===== src/rtl/alu_mul_arb.sv =====
// alu_mul_arb: round-robin arbiter and sequencer that shares one multicycle alu_mul unit
// between NREQ requesters. The winning request's funct and operands are latched, a one-cycle
// strobe is sent to alu_mul, and its done/result is returned to the winner. A watchdog ends a
// stuck operation with an error completion.
//
// Ports:
//   clk          - single clock, rising edge
//   Reset        - synchronous active-high reset
//   req_i        - level request, one bit per requester
//   req_funct_i  - funct per requester, [i*5 +: 5]
//   req_op1_i    - operand 1 per requester, [i*32 +: 32]
//   req_op2_i    - operand 2 per requester, [i*32 +: 32]
//   req_done_o   - one-cycle completion pulse to the granted requester
//   req_err_o    - qualifies req_done_o, 1 = timeout
//   req_res_o    - shared result, valid with req_done_o, held until the next completion
//   busy_o       - high in every state except idle
//   mul_stb_o    - strobe to alu_mul
//   mul_funct_o  - funct to alu_mul
//   mul_op1_o    - operand 1 to alu_mul
//   mul_op2_o    - operand 2 to alu_mul
//   mul_res_i    - result from alu_mul
//   mul_done_i   - done from alu_mul
module alu_mul_arb #(
    parameter int unsigned NREQ    = 2,
    parameter int unsigned TIMEOUT = 64
) (
    input  logic                 clk,
    input  logic                 Reset,
    input  logic [NREQ-1:0]      req_i,
    input  logic [NREQ*5-1:0]    req_funct_i,
    input  logic [NREQ*32-1:0]   req_op1_i,
    input  logic [NREQ*32-1:0]   req_op2_i,
    output logic [NREQ-1:0]      req_done_o,
    output logic                 req_err_o,
    output logic [31:0]          req_res_o,
    output logic                 busy_o,
    output logic                 mul_stb_o,
    output logic [4:0]           mul_funct_o,
    output logic [31:0]          mul_op1_o,
    output logic [31:0]          mul_op2_o,
    input  logic [31:0]          mul_res_i,
    input  logic                 mul_done_i
);

    localparam int unsigned GW = (NREQ > 1) ? $clog2(NREQ) : 1;
    localparam int unsigned TW = (TIMEOUT > 1) ? $clog2(TIMEOUT) : 1;
    localparam int          N  = int'(NREQ);

    typedef enum logic [1:0] {
        StIdle,
        StIssue,
        StWait,
        StResp
    } state_t;

    state_t          state;
    logic [GW-1:0]   last_grant;
    logic [GW-1:0]   grant;
    logic [TW-1:0]   timer;

    logic [GW-1:0]   pick;
    logic            found;

    // Round-robin search starting just above the previous winner, wrapping modulo NREQ.
    always_comb begin
        pick  = '0;
        found = 1'b0;
        for (int k = 1; k <= N; k++) begin
            if (!found && req_i[(int'(last_grant) + k) % N]) begin
                found = 1'b1;
                pick  = GW'((int'(last_grant) + k) % N);
            end
        end
    end

    always_ff @(posedge clk) begin
        if (Reset) begin
            state       <= StIdle;
            last_grant  <= GW'(NREQ - 1);
            grant       <= '0;
            timer       <= '0;
            req_done_o  <= '0;
            req_err_o   <= 1'b0;
            req_res_o   <= '0;
            busy_o      <= 1'b0;
            mul_stb_o   <= 1'b0;
            mul_funct_o <= '0;
            mul_op1_o   <= '0;
            mul_op2_o   <= '0;
        end else begin
            // Pulse outputs default low; each is raised for one cycle by its state.
            mul_stb_o  <= 1'b0;
            req_done_o <= '0;
            req_err_o  <= 1'b0;

            case (state)
                StIdle: begin
                    if (found) begin
                        grant       <= pick;
                        mul_funct_o <= req_funct_i[pick*5 +: 5];
                        mul_op1_o   <= req_op1_i[pick*32 +: 32];
                        mul_op2_o   <= req_op2_i[pick*32 +: 32];
                        mul_stb_o   <= 1'b1;
                        busy_o      <= 1'b1;
                        state       <= StIssue;
                    end
                end
                StIssue: begin
                    timer <= '0;
                    state <= StWait;
                end
                StWait: begin
                    // Done takes priority over a timeout in the same cycle.
                    if (mul_done_i) begin
                        req_res_o  <= mul_res_i;
                        req_err_o  <= 1'b0;
                        req_done_o <= NREQ'(1) << grant;
                        state      <= StResp;
                    end else if (timer == TW'(TIMEOUT - 1)) begin
                        req_res_o  <= '0;
                        req_err_o  <= 1'b1;
                        req_done_o <= NREQ'(1) << grant;
                        state      <= StResp;
                    end else begin
                        timer <= timer + TW'(1);
                    end
                end
                StResp: begin
                    last_grant <= grant;
                    busy_o     <= 1'b0;
                    state      <= StIdle;
                end
                default: begin
                    state <= StIdle;
                end
            endcase
        end
    end

endmodule


===== config.mk =====
export PLATFORM = ihp-sg13g2
export DESIGN_NAME = alu_mul_arb
export DESIGN_NICKNAME = d
export VERILOG_FILES = /design/src/rtl/alu_mul_arb.sv
export SDC_FILE = /design/constraint.sdc
export NUM_CORES = 1
export LEC_CHECK = 0
export BUFFER_PORTS_ARGS = -buffer_cell sg13g2_buf_2
export CAP_MARGIN = 0
export CORE_UTILIZATION = 45
export DETAILED_ROUTE_END_ITERATION = 8
export GPL_ROUTABILITY_DRIVEN = 0
export HOLD_SLACK_MARGIN = 0.02
export PLACE_DENSITY = 0.78
export SYNTH_ARGS = -nofsm -noshare
export SYNTH_HDL_FRONTEND = slang
export SYNTH_SLANG_ARGS = --single-unit

===== constraint.sdc =====
create_clock -name clk -period 0.87 [get_ports clk]
set_input_delay 0.174 -clock clk [delete_from_list [all_inputs] [get_ports clk]]
set_output_delay 0.174 -clock clk [all_outputs]
set_load 0.05 [all_outputs]

==> impl_metrics.prom, run 1 <==
# TYPE chip_impl_metric gauge
chip_impl_metric{name="num-nets-final",unit=""} 1453
chip_impl_info{name="crit_path_start_kind",value="flop"} 1
chip_impl_metric{name="metal2_length",unit="mm"} 23.5
chip_impl_info{name="run_status",value="finished with violations"} 1
chip_impl_metric{name="clock_tree_buf_depth",unit=""} 3
chip_impl_info{name="timing.rr.start",value="state[1]$_SDFFE_PP0P_"} 1
chip_impl_metric{name="cts_buffers",unit=""} 49
chip_impl_info{name="route.top_layer_used",value="Metal5"} 1
chip_impl_metric{name="route.vias.total",unit=""} 7741
chip_impl_metric{name="viasPerCell",unit=""} 6.01
chip_impl_metric{name="global_route.overflow_total",unit=""} 0
chip_impl_metric{name="grt.total_usage",unit=""} 0.132
chip_impl_metric{name="synthesis.instances",unit=""} 676
chip_impl_metric{name="timing.final.setup_violations",unit=""} 112
chip_impl_metric{name="fin_setup_tns",unit="ns"} -10.69
chip_impl_metric{name="pin_count",unit=""} 281
chip_impl_metric{name="final_antenna_net_count",unit=""} 0
chip_impl_metric{name="post-synth-top-area-fraction",unit=""} 0.513
chip_impl_metric{name="ff2ff_path_depth",unit=""} 8
chip_impl_metric{name="max_slew_margin",unit=""} 0.911
chip_impl_metric{name="fin_crit_sh",unit=""} 1.19
chip_impl_metric{name="static-leakage-power",unit="uW"} 0.520
chip_impl_metric{name="min_delay_path_depth",unit=""} 4
chip_impl_metric{name="place.detailed.hpwl",unit="mm"} 22.5
chip_impl_metric{name="clkSlewWorstSetupHoldPaths",unit="ns"} 0.02
chip_impl_info{name="hp-start",value="req_op1_i[60]"} 1
chip_impl_info{name="synth_ff_type",value="dfrbpq_1"} 1
chip_impl_metric{name="drt_first_pass_iters",unit=""} 4
chip_impl_metric{name="pre_cts_ws",unit="ns"} -0.186
chip_impl_metric{name="antenna-diode-count",unit=""} 0
chip_impl_metric{name="htree_levels",unit=""} 5
chip_impl_metric{name="die-area",unit="sq um"} 36900
chip_impl_metric{name="first_iter_violations",unit=""} 842
chip_impl_metric{name="numClockSinks",unit=""} 116
chip_impl_metric{name="total_drc_errors_in_the_routed_layout",unit=""} 0
chip_impl_metric{name="final-max-slew-violation-count",unit=""} 0
chip_impl_metric{name="synthesis.area",unit="sq um"} 11100
chip_impl_metric{name="core_area",unit="sq um"} 24300
chip_impl_metric{name="wl_metal4",unit="mm"} 4.35
chip_impl_metric{name="insertion_delay",unit="ns"} 0.37
chip_impl_metric{name="fraction_of_layout_cells_with_a_size_suffix_above_1",unit=""} 0.472
chip_impl_metric{name="highest_achievable_clock_rate",unit="MHz"} 962
chip_impl_metric{name="report.final.hold_viol_count",unit=""} 0
chip_impl_metric{name="synth.yosys.seq_area_share",unit=""} 0.513
chip_impl_metric{name="setup_slack",unit="ns"} -0.170
chip_impl_metric{name="nFillCells",unit=""} 549
chip_impl_info{name="netlist.top_cell.by_area",value="dfrbpq_1"} 1
chip_impl_metric{name="antenna_found_initial",unit=""} 0
chip_impl_metric{name="critical_path_required",unit="ns"} 1.10
chip_impl_metric{name="crit_fanout",unit=""} 8
chip_impl_info{name="grt_setup_unrepaired",value="yes"} 1
chip_impl_metric{name="ys_ff_latch",unit=""} 116
chip_impl_metric{name="pins_over_their_fanout_limit",unit=""} 1
chip_impl_info{name="violations",value="max-fanout violations, negative setup slack"} 1
chip_impl_metric{name="largest_net_degree_at_the_start_of_global_routing",unit=""} 17
chip_impl_info{name="timing.hold.worst.class",value="input port to flop"} 1
chip_impl_metric{name="detail_route.wirelength",unit="mm"} 45.2
chip_impl_metric{name="area_growth",unit="%"} 92.4
chip_impl_metric{name="global_route_wire_length_before_repair",unit="mm"} 53.5
chip_impl_metric{name="fin_skew",unit="ns"} 0.0157
chip_impl_metric{name="floorplan.die.width",unit="microns"} 192
chip_impl_metric{name="synth_cell_type_count",unit=""} 27
chip_impl_metric{name="timing.max_cap.violations",unit=""} 0
chip_impl_metric{name="finalWorstPathRequiredPeriod",unit="ns"} 1.04
chip_impl_metric{name="die-height",unit="microns"} 192
chip_impl_metric{name="grt_pass1_vias",unit=""} 6943
chip_impl_metric{name="reg2reg_slack",unit="ns"} -0.17
chip_impl_metric{name="synthesis.area_per_instance",unit="sq um"} 16.4
chip_impl_info{name="clock_tree.root_cell",value="buf_8"} 1
chip_impl_metric{name="worstMarginPinSlew",unit="ns"} 0.223
chip_impl_metric{name="wl_per_cell",unit="microns"} 35.1
chip_impl_metric{name="synthesis_warning_total",unit=""} 1
chip_impl_metric{name="floorplan.rows",unit=""} 41
chip_impl_metric{name="floorplan.initialDensity",unit=""} 0.457
chip_impl_metric{name="tap_cells",unit=""} 0
chip_impl_info{name="criticalPathCategory",value="flop to flop"} 1
chip_impl_metric{name="report.power.total",unit="uW"} 21500
chip_impl_metric{name="ir_drop",unit="uV"} 24600
chip_impl_info{name="reg2reg_to",value="mul_op2_o[8]$_SDFFE_PP0P_"} 1
chip_impl_metric{name="metal3RoutedLength",unit="mm"} 17.4
chip_impl_info{name="synth_area_leaders",value="dfrbpq_1 51%, mux2_1 11%, a21oi_1 9.0%"} 1
chip_impl_info{name="sort_of_element_at_the_end_of_the_critical_path",value="flop"} 1
chip_impl_metric{name="portBuffers",unit=""} 280
chip_impl_info{name="cts_tree",value="built"} 1
chip_impl_metric{name="power_density",unit="nW/um^2"} 1010
chip_impl_metric{name="arrival",unit="ns"} 1.27
chip_impl_info{name="hold_end",value="mul_op1_o[28]$_SDFFE_PP0P_"} 1
[cell families (layout without fill, tap and decap cells)]
kind of cell,after synthesis,after routing,synth area share
AOI/OAI and AO/OA,220,220,0.181
buffers and inverters,194,691,0.135
DFF,116,116,0.513
muxes,69,69,0.113
other,1,116,0.000655
and+or+nand+nor,76,76,0.0576
[metrics by stage]
stage | util | area (sq um) | hold WS, ns | std cells
after floorplan | - | 11900 | 0.263 | 791
after global placement | 0.628 | 15200 | 0.288 | 1137
after detailed placement | 0.628 | 15200 | 0.293 | 1137
after CTS | 0.805 | 19500 | 0.0332 | 1241
after global routing | 0.880 | 21300 | 0.0372 | 1288
final | 0.880 | 21300 | 0.0641 | 1288
[sequential cells by signal (all words and copies together) (netlist names), 2 cells and up]
register	flops
mul_funct_o	5
mul_op1_o	32
mul_op2_o	32
req_done_o	2
req_res_o	32
state	2
timer	6
[placed cells by master (no fill, tap or decap), types with 54 or more instances in the layout]
| master | synthesis | layout |
|---|---|---|
| buf_16 | 1 | 54 |
| mux2_1 | 69 | 67 |
| tiehi | 1 | 116 |
| dfrbpq_2 | 0 | 106 |
| inv_1 | 143 | 155 |
| a21oi_1 | 110 | 63 |
| buf_8 | 12 | 177 |
| buf_2 | 11 | 194 |
| o21ai_1 | 105 | 105 |
| buf_1 | 14 | 73 |
[layer usage]
metal,up-vias,GRT usage
Metal1,3396,-
Metal2,3769,0.354
Metal3,572,0.187
Metal4,4,0.00436
Metal5,-,0
[area by class of cell]
class | count | area, sq um | area share
tie cells | 116 | 842 | 0.0395
inverters | 143 | 778 | 0.0365
flip-flops and latches | 116 | 5880 | 0.275
repair buffers | 487 | 8020 | 0.376
clock inverters | 12 | 65.3 | 0.00306
multi-input cells | 365 | 4250 | 0.199
clock buffers | 49 | 1500 | 0.0705
[critical path, stage by stage, from the launching register on]
cell and delay, ns:
dfrbpq_2 0.18, nor2_2 0.06, nor2b_2 0.14, buf_8 0.12, buf_8 0.08, buf_16 0.07, buf_16 0.07, o21ai_1 0.09
a21oi_1 0.09
[synth_stat cells, types with 2 or more instances]
library cell	count
inv_1	143
dfrbpq_1	116
a21oi_1	110
o21ai_1	105
mux2_1	69
nand2_1	39
buf_1	14
buf_4	13
buf_8	12
buf_2	11
nor2_1	6
nand2b_1	5
nand3_1	5
nor2b_1	4
nor3_1	4
a22oi_1	3
and2_1	3
nor4_1	3
nand4_1	2
or4_1	2
[where the power goes]
part           internal (uW)  switching (uW)
Combinational           2790            2430
Sequential              8010             343
Clock                   5490            2430
[repair_timing]
action | 4_1_cts | 5_1_grt
hold buffers | 33 | 0
endpoints found under the setup margin | 217 | 213
gates resized for setup | 292 | 227
setup buffers | 11 | 51
endpoints found under the hold margin | 33 | 0
pin swaps | 33 | 78
[worst max path at each step]
stage / from / endpoint / slack, ns / cells after the start
finish: state[1]$_SDFFE_PP0P_ / mul_op2_o[8]$_SDFFE_PP0P_ / -0.17 / 8
floorplan: timer[1]$_SDFFE_PP0P_ / req_res_o[0]$_SDFFE_PP0P_ / -0.07 / 6
CTS: timer[3]$_SDFFE_PP0P_ / req_res_o[13]$_SDFFE_PP0P_ / -0.13 / 5
detailed placement: req_i[0] / mul_op2_o[13]$_SDFFE_PP0P_ / -0.19 / 8
global placement: req_i[1] / mul_op1_o[30]$_SDFFE_PP0P_ / -0.18 / 7
global route: timer[2]$_SDFFE_PP0P_ / req_res_o[29]$_SDFFE_PP0P_ / -0.23 / 6
Note: power is estimated with default switching activity, not from simulation.
==> inputs of run 2 (changes only) <==
CTS_BUF_LIST = sg13g2_buf_4   (was unset)
==> run 2 against run 1 <==
  * The flow still finishes with violations (max-fanout violations, negative setup slack)
  * Final cell count grew 5.6%
  * Via count grew 8.8%
  * Cell area grew 0.33%
  * Sequential power is essentially flat
  * Register-to-register slack lost 0.03 ns
  * Maximum frequency shrank 2.5%
  * Critical path depth is the same
  * Hold slack lost 0.012 ns
  * Sequential share of layout area shrank 0.074 points
  * Clock power shrank 50%
  * Die area is the same
  * Critical path type unchanged
  * Largest cell class unchanged
  * Highest routed layer unchanged
==> impl_metrics.prom, run 2 (same netlist as run 1, synthesis figures left out) <==
# TYPE chip_impl_metric gauge
chip_impl_info{name="run_status",value="finished with violations"} 1
chip_impl_info{name="violations",value="max-fanout violations, negative setup slack"} 1
chip_impl_metric{name="final-max-slew-violation-count",unit=""} 0
chip_impl_metric{name="portBuffers",unit=""} 280
chip_impl_metric{name="report.final.hold_viol_count",unit=""} 0
chip_impl_metric{name="crit_fanout",unit=""} 7
chip_impl_metric{name="timing.max_cap.violations",unit=""} 0
chip_impl_metric{name="pre_cts_ws",unit="ns"} -0.186
chip_impl_metric{name="total_drc_errors_in_the_routed_layout",unit=""} 0
chip_impl_info{name="clock_tree.root_cell",value="buf_4"} 1
chip_impl_metric{name="die-height",unit="microns"} 192
chip_impl_metric{name="cts_buffers",unit=""} 49
chip_impl_metric{name="reg2reg_slack",unit="ns"} -0.20
chip_impl_metric{name="detail_route.wirelength",unit="mm"} 50.3
chip_impl_metric{name="final_antenna_net_count",unit=""} 0
chip_impl_info{name="cts_tree",value="built"} 1
chip_impl_metric{name="global_route.overflow_total",unit=""} 0
chip_impl_metric{name="ff2ff_path_depth",unit=""} 8
chip_impl_metric{name="largest_net_degree_at_the_start_of_global_routing",unit=""} 17
chip_impl_info{name="timing.hold.worst.class",value="input port to flop"} 1
chip_impl_info{name="timing.rr.start",value="state[1]$_SDFFE_PP0P_"} 1
chip_impl_metric{name="timing.final.setup_violations",unit=""} 157
chip_impl_metric{name="metal2_length",unit="mm"} 24.4
chip_impl_metric{name="fin_crit_sh",unit=""} 1.23
chip_impl_metric{name="grt_pass1_vias",unit=""} 7161
chip_impl_metric{name="wl_per_cell",unit="microns"} 37.0
chip_impl_metric{name="worstMarginPinSlew",unit="ns"} 0.248
chip_impl_metric{name="floorplan.rows",unit=""} 41
chip_impl_metric{name="highest_achievable_clock_rate",unit="MHz"} 938
chip_impl_metric{name="route.vias.total",unit=""} 8424
chip_impl_info{name="reg2reg_to",value="mul_op1_o[9]$_SDFFE_PP0P_"} 1
chip_impl_metric{name="core_area",unit="sq um"} 24300
chip_impl_metric{name="placed_cells",unit=""} 1137
chip_impl_info{name="hp-start",value="req_op1_i[26]"} 1
chip_impl_metric{name="floorplan.die.width",unit="microns"} 192
chip_impl_metric{name="pin_count",unit=""} 281
chip_impl_info{name="grt_setup_unrepaired",value="yes"} 1
chip_impl_metric{name="first_iter_violations",unit=""} 1039
chip_impl_metric{name="insertion_delay",unit="ns"} 0.40
chip_impl_metric{name="critical_path_required",unit="ns"} 1.14
chip_impl_metric{name="setup_slack",unit="ns"} -0.197
chip_impl_info{name="biggestRegsByFlops",value="mul_op1_o x32, mul_op2_o x32, req_res_o x32"} 1
chip_impl_metric{name="power_density",unit="nW/um^2"} 831
chip_impl_metric{name="area_growth",unit="%"} 93.0
chip_impl_metric{name="global_route_wire_length_before_repair",unit="mm"} 57.3
chip_impl_info{name="layout_commonest_cell",value="buf_2"} 1
chip_impl_metric{name="htree_levels",unit=""} 5
chip_impl_metric{name="static-leakage-power",unit="uW"} 0.503
chip_impl_metric{name="antenna-diode-count",unit=""} 0
chip_impl_metric{name="post-route-util",unit=""} 0.883
chip_impl_info{name="crit_path_start",value="state[1]$_SDFFE_PP0P_"} 1
chip_impl_metric{name="min_delay_path_depth",unit=""} 4
chip_impl_metric{name="place.detailed.hpwl",unit="mm"} 22.5
chip_impl_metric{name="max_slew_margin",unit=""} 0.901
chip_impl_metric{name="pins_over_their_fanout_limit",unit=""} 1
chip_impl_metric{name="tap_cells",unit=""} 0
chip_impl_metric{name="antenna_found_initial",unit=""} 0
chip_impl_metric{name="floorplan.initialDensity",unit=""} 0.457
chip_impl_info{name="sort_of_element_at_the_end_of_the_critical_path",value="flop"} 1
chip_impl_metric{name="grt.total_usage",unit=""} 0.142
chip_impl_info{name="criticalPathCategory",value="flop to flop"} 1
chip_impl_metric{name="clkSlewWorstSetupHoldPaths",unit="ns"} 0.04
chip_impl_metric{name="clock_tree_buf_depth",unit=""} 3
chip_impl_metric{name="drt_first_pass_iters",unit=""} 5
chip_impl_info{name="hold_end",value="mul_op1_o[26]$_SDFFE_PP0P_"} 1
chip_impl_info{name="crit_path_start_kind",value="flop"} 1
chip_impl_metric{name="metal3RoutedLength",unit="mm"} 18.4
chip_impl_metric{name="arrival",unit="ns"} 1.34
chip_impl_metric{name="die-area",unit="sq um"} 36900
chip_impl_metric{name="wl_metal4",unit="mm"} 7.22
chip_impl_metric{name="finalWorstPathRequiredPeriod",unit="ns"} 1.07
chip_impl_metric{name="numClockSinks",unit=""} 116
chip_impl_metric{name="layoutNonFillerInstCount",unit=""} 1360
chip_impl_metric{name="report.power.total",unit="uW"} 17800
chip_impl_metric{name="fin_skew",unit="ns"} 0.0153
chip_impl_metric{name="fraction_of_layout_cells_with_a_size_suffix_above_1",unit=""} 0.473
chip_impl_metric{name="fin_setup_tns",unit="ns"} -12.76
chip_impl_metric{name="ir_drop",unit="uV"} 9680
chip_impl_metric{name="viasPerCell",unit=""} 6.19
chip_impl_info{name="most_frequent_cells_in_the_layout",value="194 x buf_2, 155 x inv_1, 144 x buf_8, 120 x buf_1, 116 x tiehi"} 1
chip_impl_metric{name="num-nets-final",unit=""} 1525
## run 2: cell count changes in the layout (fill, tap and decap cells not counted), moves of 12 or more
cell and delta:
a21oi_1 -12, buf_16 -17, a21oi_2 +12, buf_4 +52, dlygate4sd3_1 +23, buf_8 -33, buf_1 +47, nand2_2 +15
nand2_1 -15
## run 2: layout make-up
type	instances	area, sq um
fillers	548	2850
tie cells	116	842
clock buffers	49	711
clock inverters	12	65.3
repair buffers	559	8740
flip-flops and latches	116	5880
inverters	143	778
multi-input cells	365	4390
## run 2: metrics by stage
step | cell area, sq um | hold slack, ns
after global routing | 21400 | 0.00434
after CTS | 19900 | 0.0218
after floorplan | 11900 | 0.263
final | 21400 | 0.0518
after detailed placement | 15200 | 0.293
after global placement | 15200 | 0.288
## run 2: report_power, final
part / internal (uW) / total [uW] / switching (uW)
logic: 2910 / 5490 / 2580
clock network: 2100 / 3960 / 1860
registers: 7990 / 8340 / 350
## run 2: how the worst max path moves through the flow
stage | end | cells after the start
final | mul_op1_o[9]$_SDFFE_PP0P_ | 8
after CTS | req_res_o[29]$_SDFFE_PP0P_ | 5
after floorplan | req_res_o[0]$_SDFFE_PP0P_ | 6
after global routing | req_res_o[21]$_SDFFE_PP0P_ | 6
after detailed placement | mul_op2_o[13]$_SDFFE_PP0P_ | 8
after global placement | mul_op1_o[30]$_SDFFE_PP0P_ | 7
## run 2: timing repair
action / CTS / global route
gates cloned: 0 / 0
hold buffers: 33 / 23
resized for setup: 446 / 115
endpoints found under the hold margin: 33 / 14
pin swaps: 58 / 64
setup buffers: 33 / 77
setup endpoints to repair: 217 / 219
## run 2: critical path, stage by stage (launching register included)
cell      delay [ns]
dfrbpq_2        0.19
nor2_2          0.06
nor2b_2         0.14
buf_2           0.10
buf_8           0.10
buf_16          0.09
buf_16          0.07
o21ai_1         0.10
a21oi_2         0.09
## run 2: layer usage
| metal | GRT usage | part of all wire |
|---|---|---|
| Metal2 | 0.378 | 0.49 |
| Metal3 | 0.199 | 0.37 |
| Metal4 | 0.0110 | 0.14 |
| Metal5 | 0 | 0.0035 |
==> inputs of run 3 (changes only) <==
SKIP_CTS_REPAIR_TIMING = 1   (was unset)
==> run 3 against run 2 <==
  * The flow still finishes with violations (max-fanout violations, negative setup slack)
  * Sequential cell count is the same
  * Clock-buffer cell count is the same
  * First-iteration DRC count shrank 23%
  * Clock power shrank 4%
  * Critical path depth shrank 1
  * Via count shrank 8.4%
  * Cell area shrank 4.5%
  * Sequential power is essentially flat
  * Core utilization shrank 3.9 points
  * Clock skew grew 0.0015 ns
  * Worst setup slack gained 0.032 ns
  * Critical endpoint is now mul_op2_o[16]$_SDFFE_PP0P_
==> impl_metrics.prom, run 3 (same netlist as run 1, synthesis figures left out) <==
# TYPE chip_impl_metric gauge
chip_impl_metric{name="route.vias.total",unit=""} 7720
chip_impl_metric{name="fin_skew",unit="ns"} 0.0168
chip_impl_metric{name="crit_fanout",unit=""} 7
chip_impl_metric{name="grt_pass1_vias",unit=""} 6280
chip_impl_metric{name="pins_over_their_fanout_limit",unit=""} 1
chip_impl_info{name="layout_commonest_cell",value="buf_2"} 1
chip_impl_metric{name="insertion_delay",unit="ns"} 0.40
chip_impl_metric{name="clockPowerShare",unit=""} 0.221
chip_impl_metric{name="timing.hold.ws",unit="ns"} 0.0455
chip_impl_info{name="crit_path_start_kind",value="flop"} 1
chip_impl_metric{name="die-area",unit="sq um"} 36900
chip_impl_metric{name="finalWorstPathRequiredPeriod",unit="ns"} 1.04
chip_impl_metric{name="power_report.internal_total",unit="uW"} 12800
chip_impl_info{name="run_status",value="finished with violations"} 1
chip_impl_info{name="timing.hold.worst.class",value="input port to flop"} 1
chip_impl_metric{name="numClockSinks",unit=""} 116
chip_impl_metric{name="arrival",unit="ns"} 1.29
chip_impl_metric{name="drt_first_pass_iters",unit=""} 4
chip_impl_metric{name="num-nets-final",unit=""} 1491
chip_impl_info{name="violations",value="max-fanout violations, negative setup slack"} 1
chip_impl_metric{name="floorplan.initialDensity",unit=""} 0.457
chip_impl_metric{name="place.detailed.hpwl",unit="mm"} 22.5
chip_impl_metric{name="detail_route.wirelength",unit="mm"} 42.7
chip_impl_metric{name="wl_per_cell",unit="microns"} 32.2
chip_impl_metric{name="cts_buffers",unit=""} 49
chip_impl_metric{name="grt.total_usage",unit=""} 0.0990
chip_impl_metric{name="antenna-diode-count",unit=""} 0
chip_impl_metric{name="pre_cts_ws",unit="ns"} -0.186
chip_impl_metric{name="first_iter_violations",unit=""} 796
chip_impl_info{name="criticalPathCategory",value="flop to flop"} 1
chip_impl_metric{name="area_growth",unit="%"} 84.4
chip_impl_info{name="sort_of_element_at_the_end_of_the_critical_path",value="flop"} 1
chip_impl_metric{name="global_route_wire_length_before_repair",unit="mm"} 41.5
chip_impl_metric{name="portBuffers",unit=""} 280
chip_impl_metric{name="antenna_found_initial",unit=""} 0
chip_impl_metric{name="final-max-slew-violation-count",unit=""} 0
chip_impl_metric{name="htree_levels",unit=""} 5
chip_impl_metric{name="die-height",unit="microns"} 192
chip_impl_metric{name="global_route.overflow_total",unit=""} 0
chip_impl_metric{name="report.final.hold_viol_count",unit=""} 0
chip_impl_info{name="cp_slowest_cell",value="dfrbpq_2"} 1
chip_impl_metric{name="timing.final.setup_violations",unit=""} 127
chip_impl_metric{name="pin_count",unit=""} 281
chip_impl_metric{name="highest_achievable_clock_rate",unit="MHz"} 966
chip_impl_metric{name="fin_crit_sh",unit=""} 1.19
chip_impl_metric{name="floorplan.rows",unit=""} 41
chip_impl_info{name="biggestRegsByFlops",value="mul_op1_o x32, mul_op2_o x32, req_res_o x32"} 1
chip_impl_metric{name="static-leakage-power",unit="uW"} 0.529
chip_impl_metric{name="final_antenna_net_count",unit=""} 0
chip_impl_metric{name="clock_tree_buf_depth",unit=""} 3
chip_impl_metric{name="largest_net_degree_at_the_start_of_global_routing",unit=""} 17
chip_impl_metric{name="core_area",unit="sq um"} 24300
chip_impl_info{name="most_frequent_cells_in_the_layout",value="194 x buf_2, 155 x inv_1, 141 x buf_8, 116 x tiehi, 106 x dfrbpq_2"} 1
chip_impl_metric{name="fraction_of_layout_cells_with_a_size_suffix_above_1",unit=""} 0.416
chip_impl_info{name="crit_chain",value="nor2_2, nor2b_2, buf_8, buf_16, buf_8, o21ai_1, a21oi_1"} 1
chip_impl_info{name="clock_tree.root_cell",value="buf_4"} 1
chip_impl_metric{name="critical-path-max-stage-delay",unit="ns"} 0.19
chip_impl_metric{name="share_seq_of_total_power",unit=""} 0.483
chip_impl_metric{name="timing.max_cap.violations",unit=""} 0
chip_impl_metric{name="setup_slack",unit="ns"} -0.165
chip_impl_metric{name="max_slew_margin",unit=""} 0.919
chip_impl_metric{name="total_drc_errors_in_the_routed_layout",unit=""} 0
chip_impl_metric{name="clkSlewWorstSetupHoldPaths",unit="ns"} 0.04
chip_impl_metric{name="p_comb_frac",unit=""} 0.296
chip_impl_metric{name="switching_power_as_a_share_of_total_power",unit=""} 0.254
chip_impl_metric{name="ir_drop",unit="uV"} 13600
chip_impl_metric{name="viasPerCell",unit=""} 5.82
chip_impl_metric{name="power_density",unit="nW/um^2"} 842
chip_impl_info{name="critPathMostFrequentCell",value="buf_8"} 1
chip_impl_info{name="cts_tree",value="built"} 1
chip_impl_metric{name="tap_cells",unit=""} 0
chip_impl_metric{name="p_sw",unit="uW"} 4370
chip_impl_metric{name="post-route-util",unit=""} 0.843
chip_impl_metric{name="critical_path_required",unit="ns"} 1.13
chip_impl_metric{name="floorplan.die.width",unit="microns"} 192
chip_impl_metric{name="worstMarginPinSlew",unit="ns"} 0.202
chip_impl_info{name="grt_setup_unrepaired",value="yes"} 1
## run 3: cell types whose count changed in the layout (fill, tap and decap cells not counted), moves of 3 or more
cell	delta
dlygate4sd3_1	+3
a21oi_1	+47
nand2_1	+24
nand2_2	-24
buf_16	-8
a21oi_2	-47
buf_1	-25
buf_8	-3
## run 3: power groups by stage
stage          Sequential [uW]  Combinational [uW]  Clock (uW)
2_1_floorplan             8890                1110           0
3_3_place_gp              8100                2960           0
3_5_place_dp              8120                3000           0
4_1_cts                   8050                3010        3670
5_1_grt                   8330                5290        4110
6_report                  8310                5100        3810
## run 3: area by class of cell
class | count | area, sq um
Multi-Input combinational cell | 365 | 4020
Tie cell | 116 | 842
Clock inverter | 12 | 65.3
Clock buffer | 49 | 711
Fill cell | 690 | 3800
Timing Repair Buffer | 525 | 8160
Inverter | 143 | 778
Sequential cell | 116 | 5880
## run 3: worst max-delay path, delay by kind of cell, from the launching register on
family | cells | cell delay (ns)
buf+inv | 3 | 0.30
compound gates | 2 | 0.21
simple gates | 2 | 0.21
flops | 1 | 0.19
## run 3: path summary, 6_finish.rpt
kind	start	end	slack, ns	depth (start not counted)
max reg2reg	state[1]$_SDFFE_PP0P_	mul_op2_o[16]$_SDFFE_PP0P_	-0.17	7
min reg2reg	grant$_SDFFE_PP0P_	req_done_o[0]$_SDFF_PP0_	0.30	1
max	state[1]$_SDFFE_PP0P_	mul_op2_o[16]$_SDFFE_PP0P_	-0.17	7
min	req_op1_i[58]	mul_op1_o[26]$_SDFFE_PP0P_	0.05	4
## run 3: metrics by stage
step	std cells	cell area (sq um)	setup TNS, ns	total power (uW)
floorplan	791	11900	-2.21	10000
global placement	1137	15200	-14.03	11100
detailed placement	1137	15200	-15.01	11100
CTS	1198	16000	-18.97	14700
global route	1326	20400	-21.65	17700
finish	1326	20400	-10.33	17200
## run 3: metal layers
metal | track usage | vias to the layer above | wire (microns)
Metal5 | 0 | - | 16
Metal4 | 0 | 2 | 4120
Metal3 | 0.170 | 530 | 16300
Metal2 | 0.232 | 3721 | 22200
Metal1 | - | 3467 | -
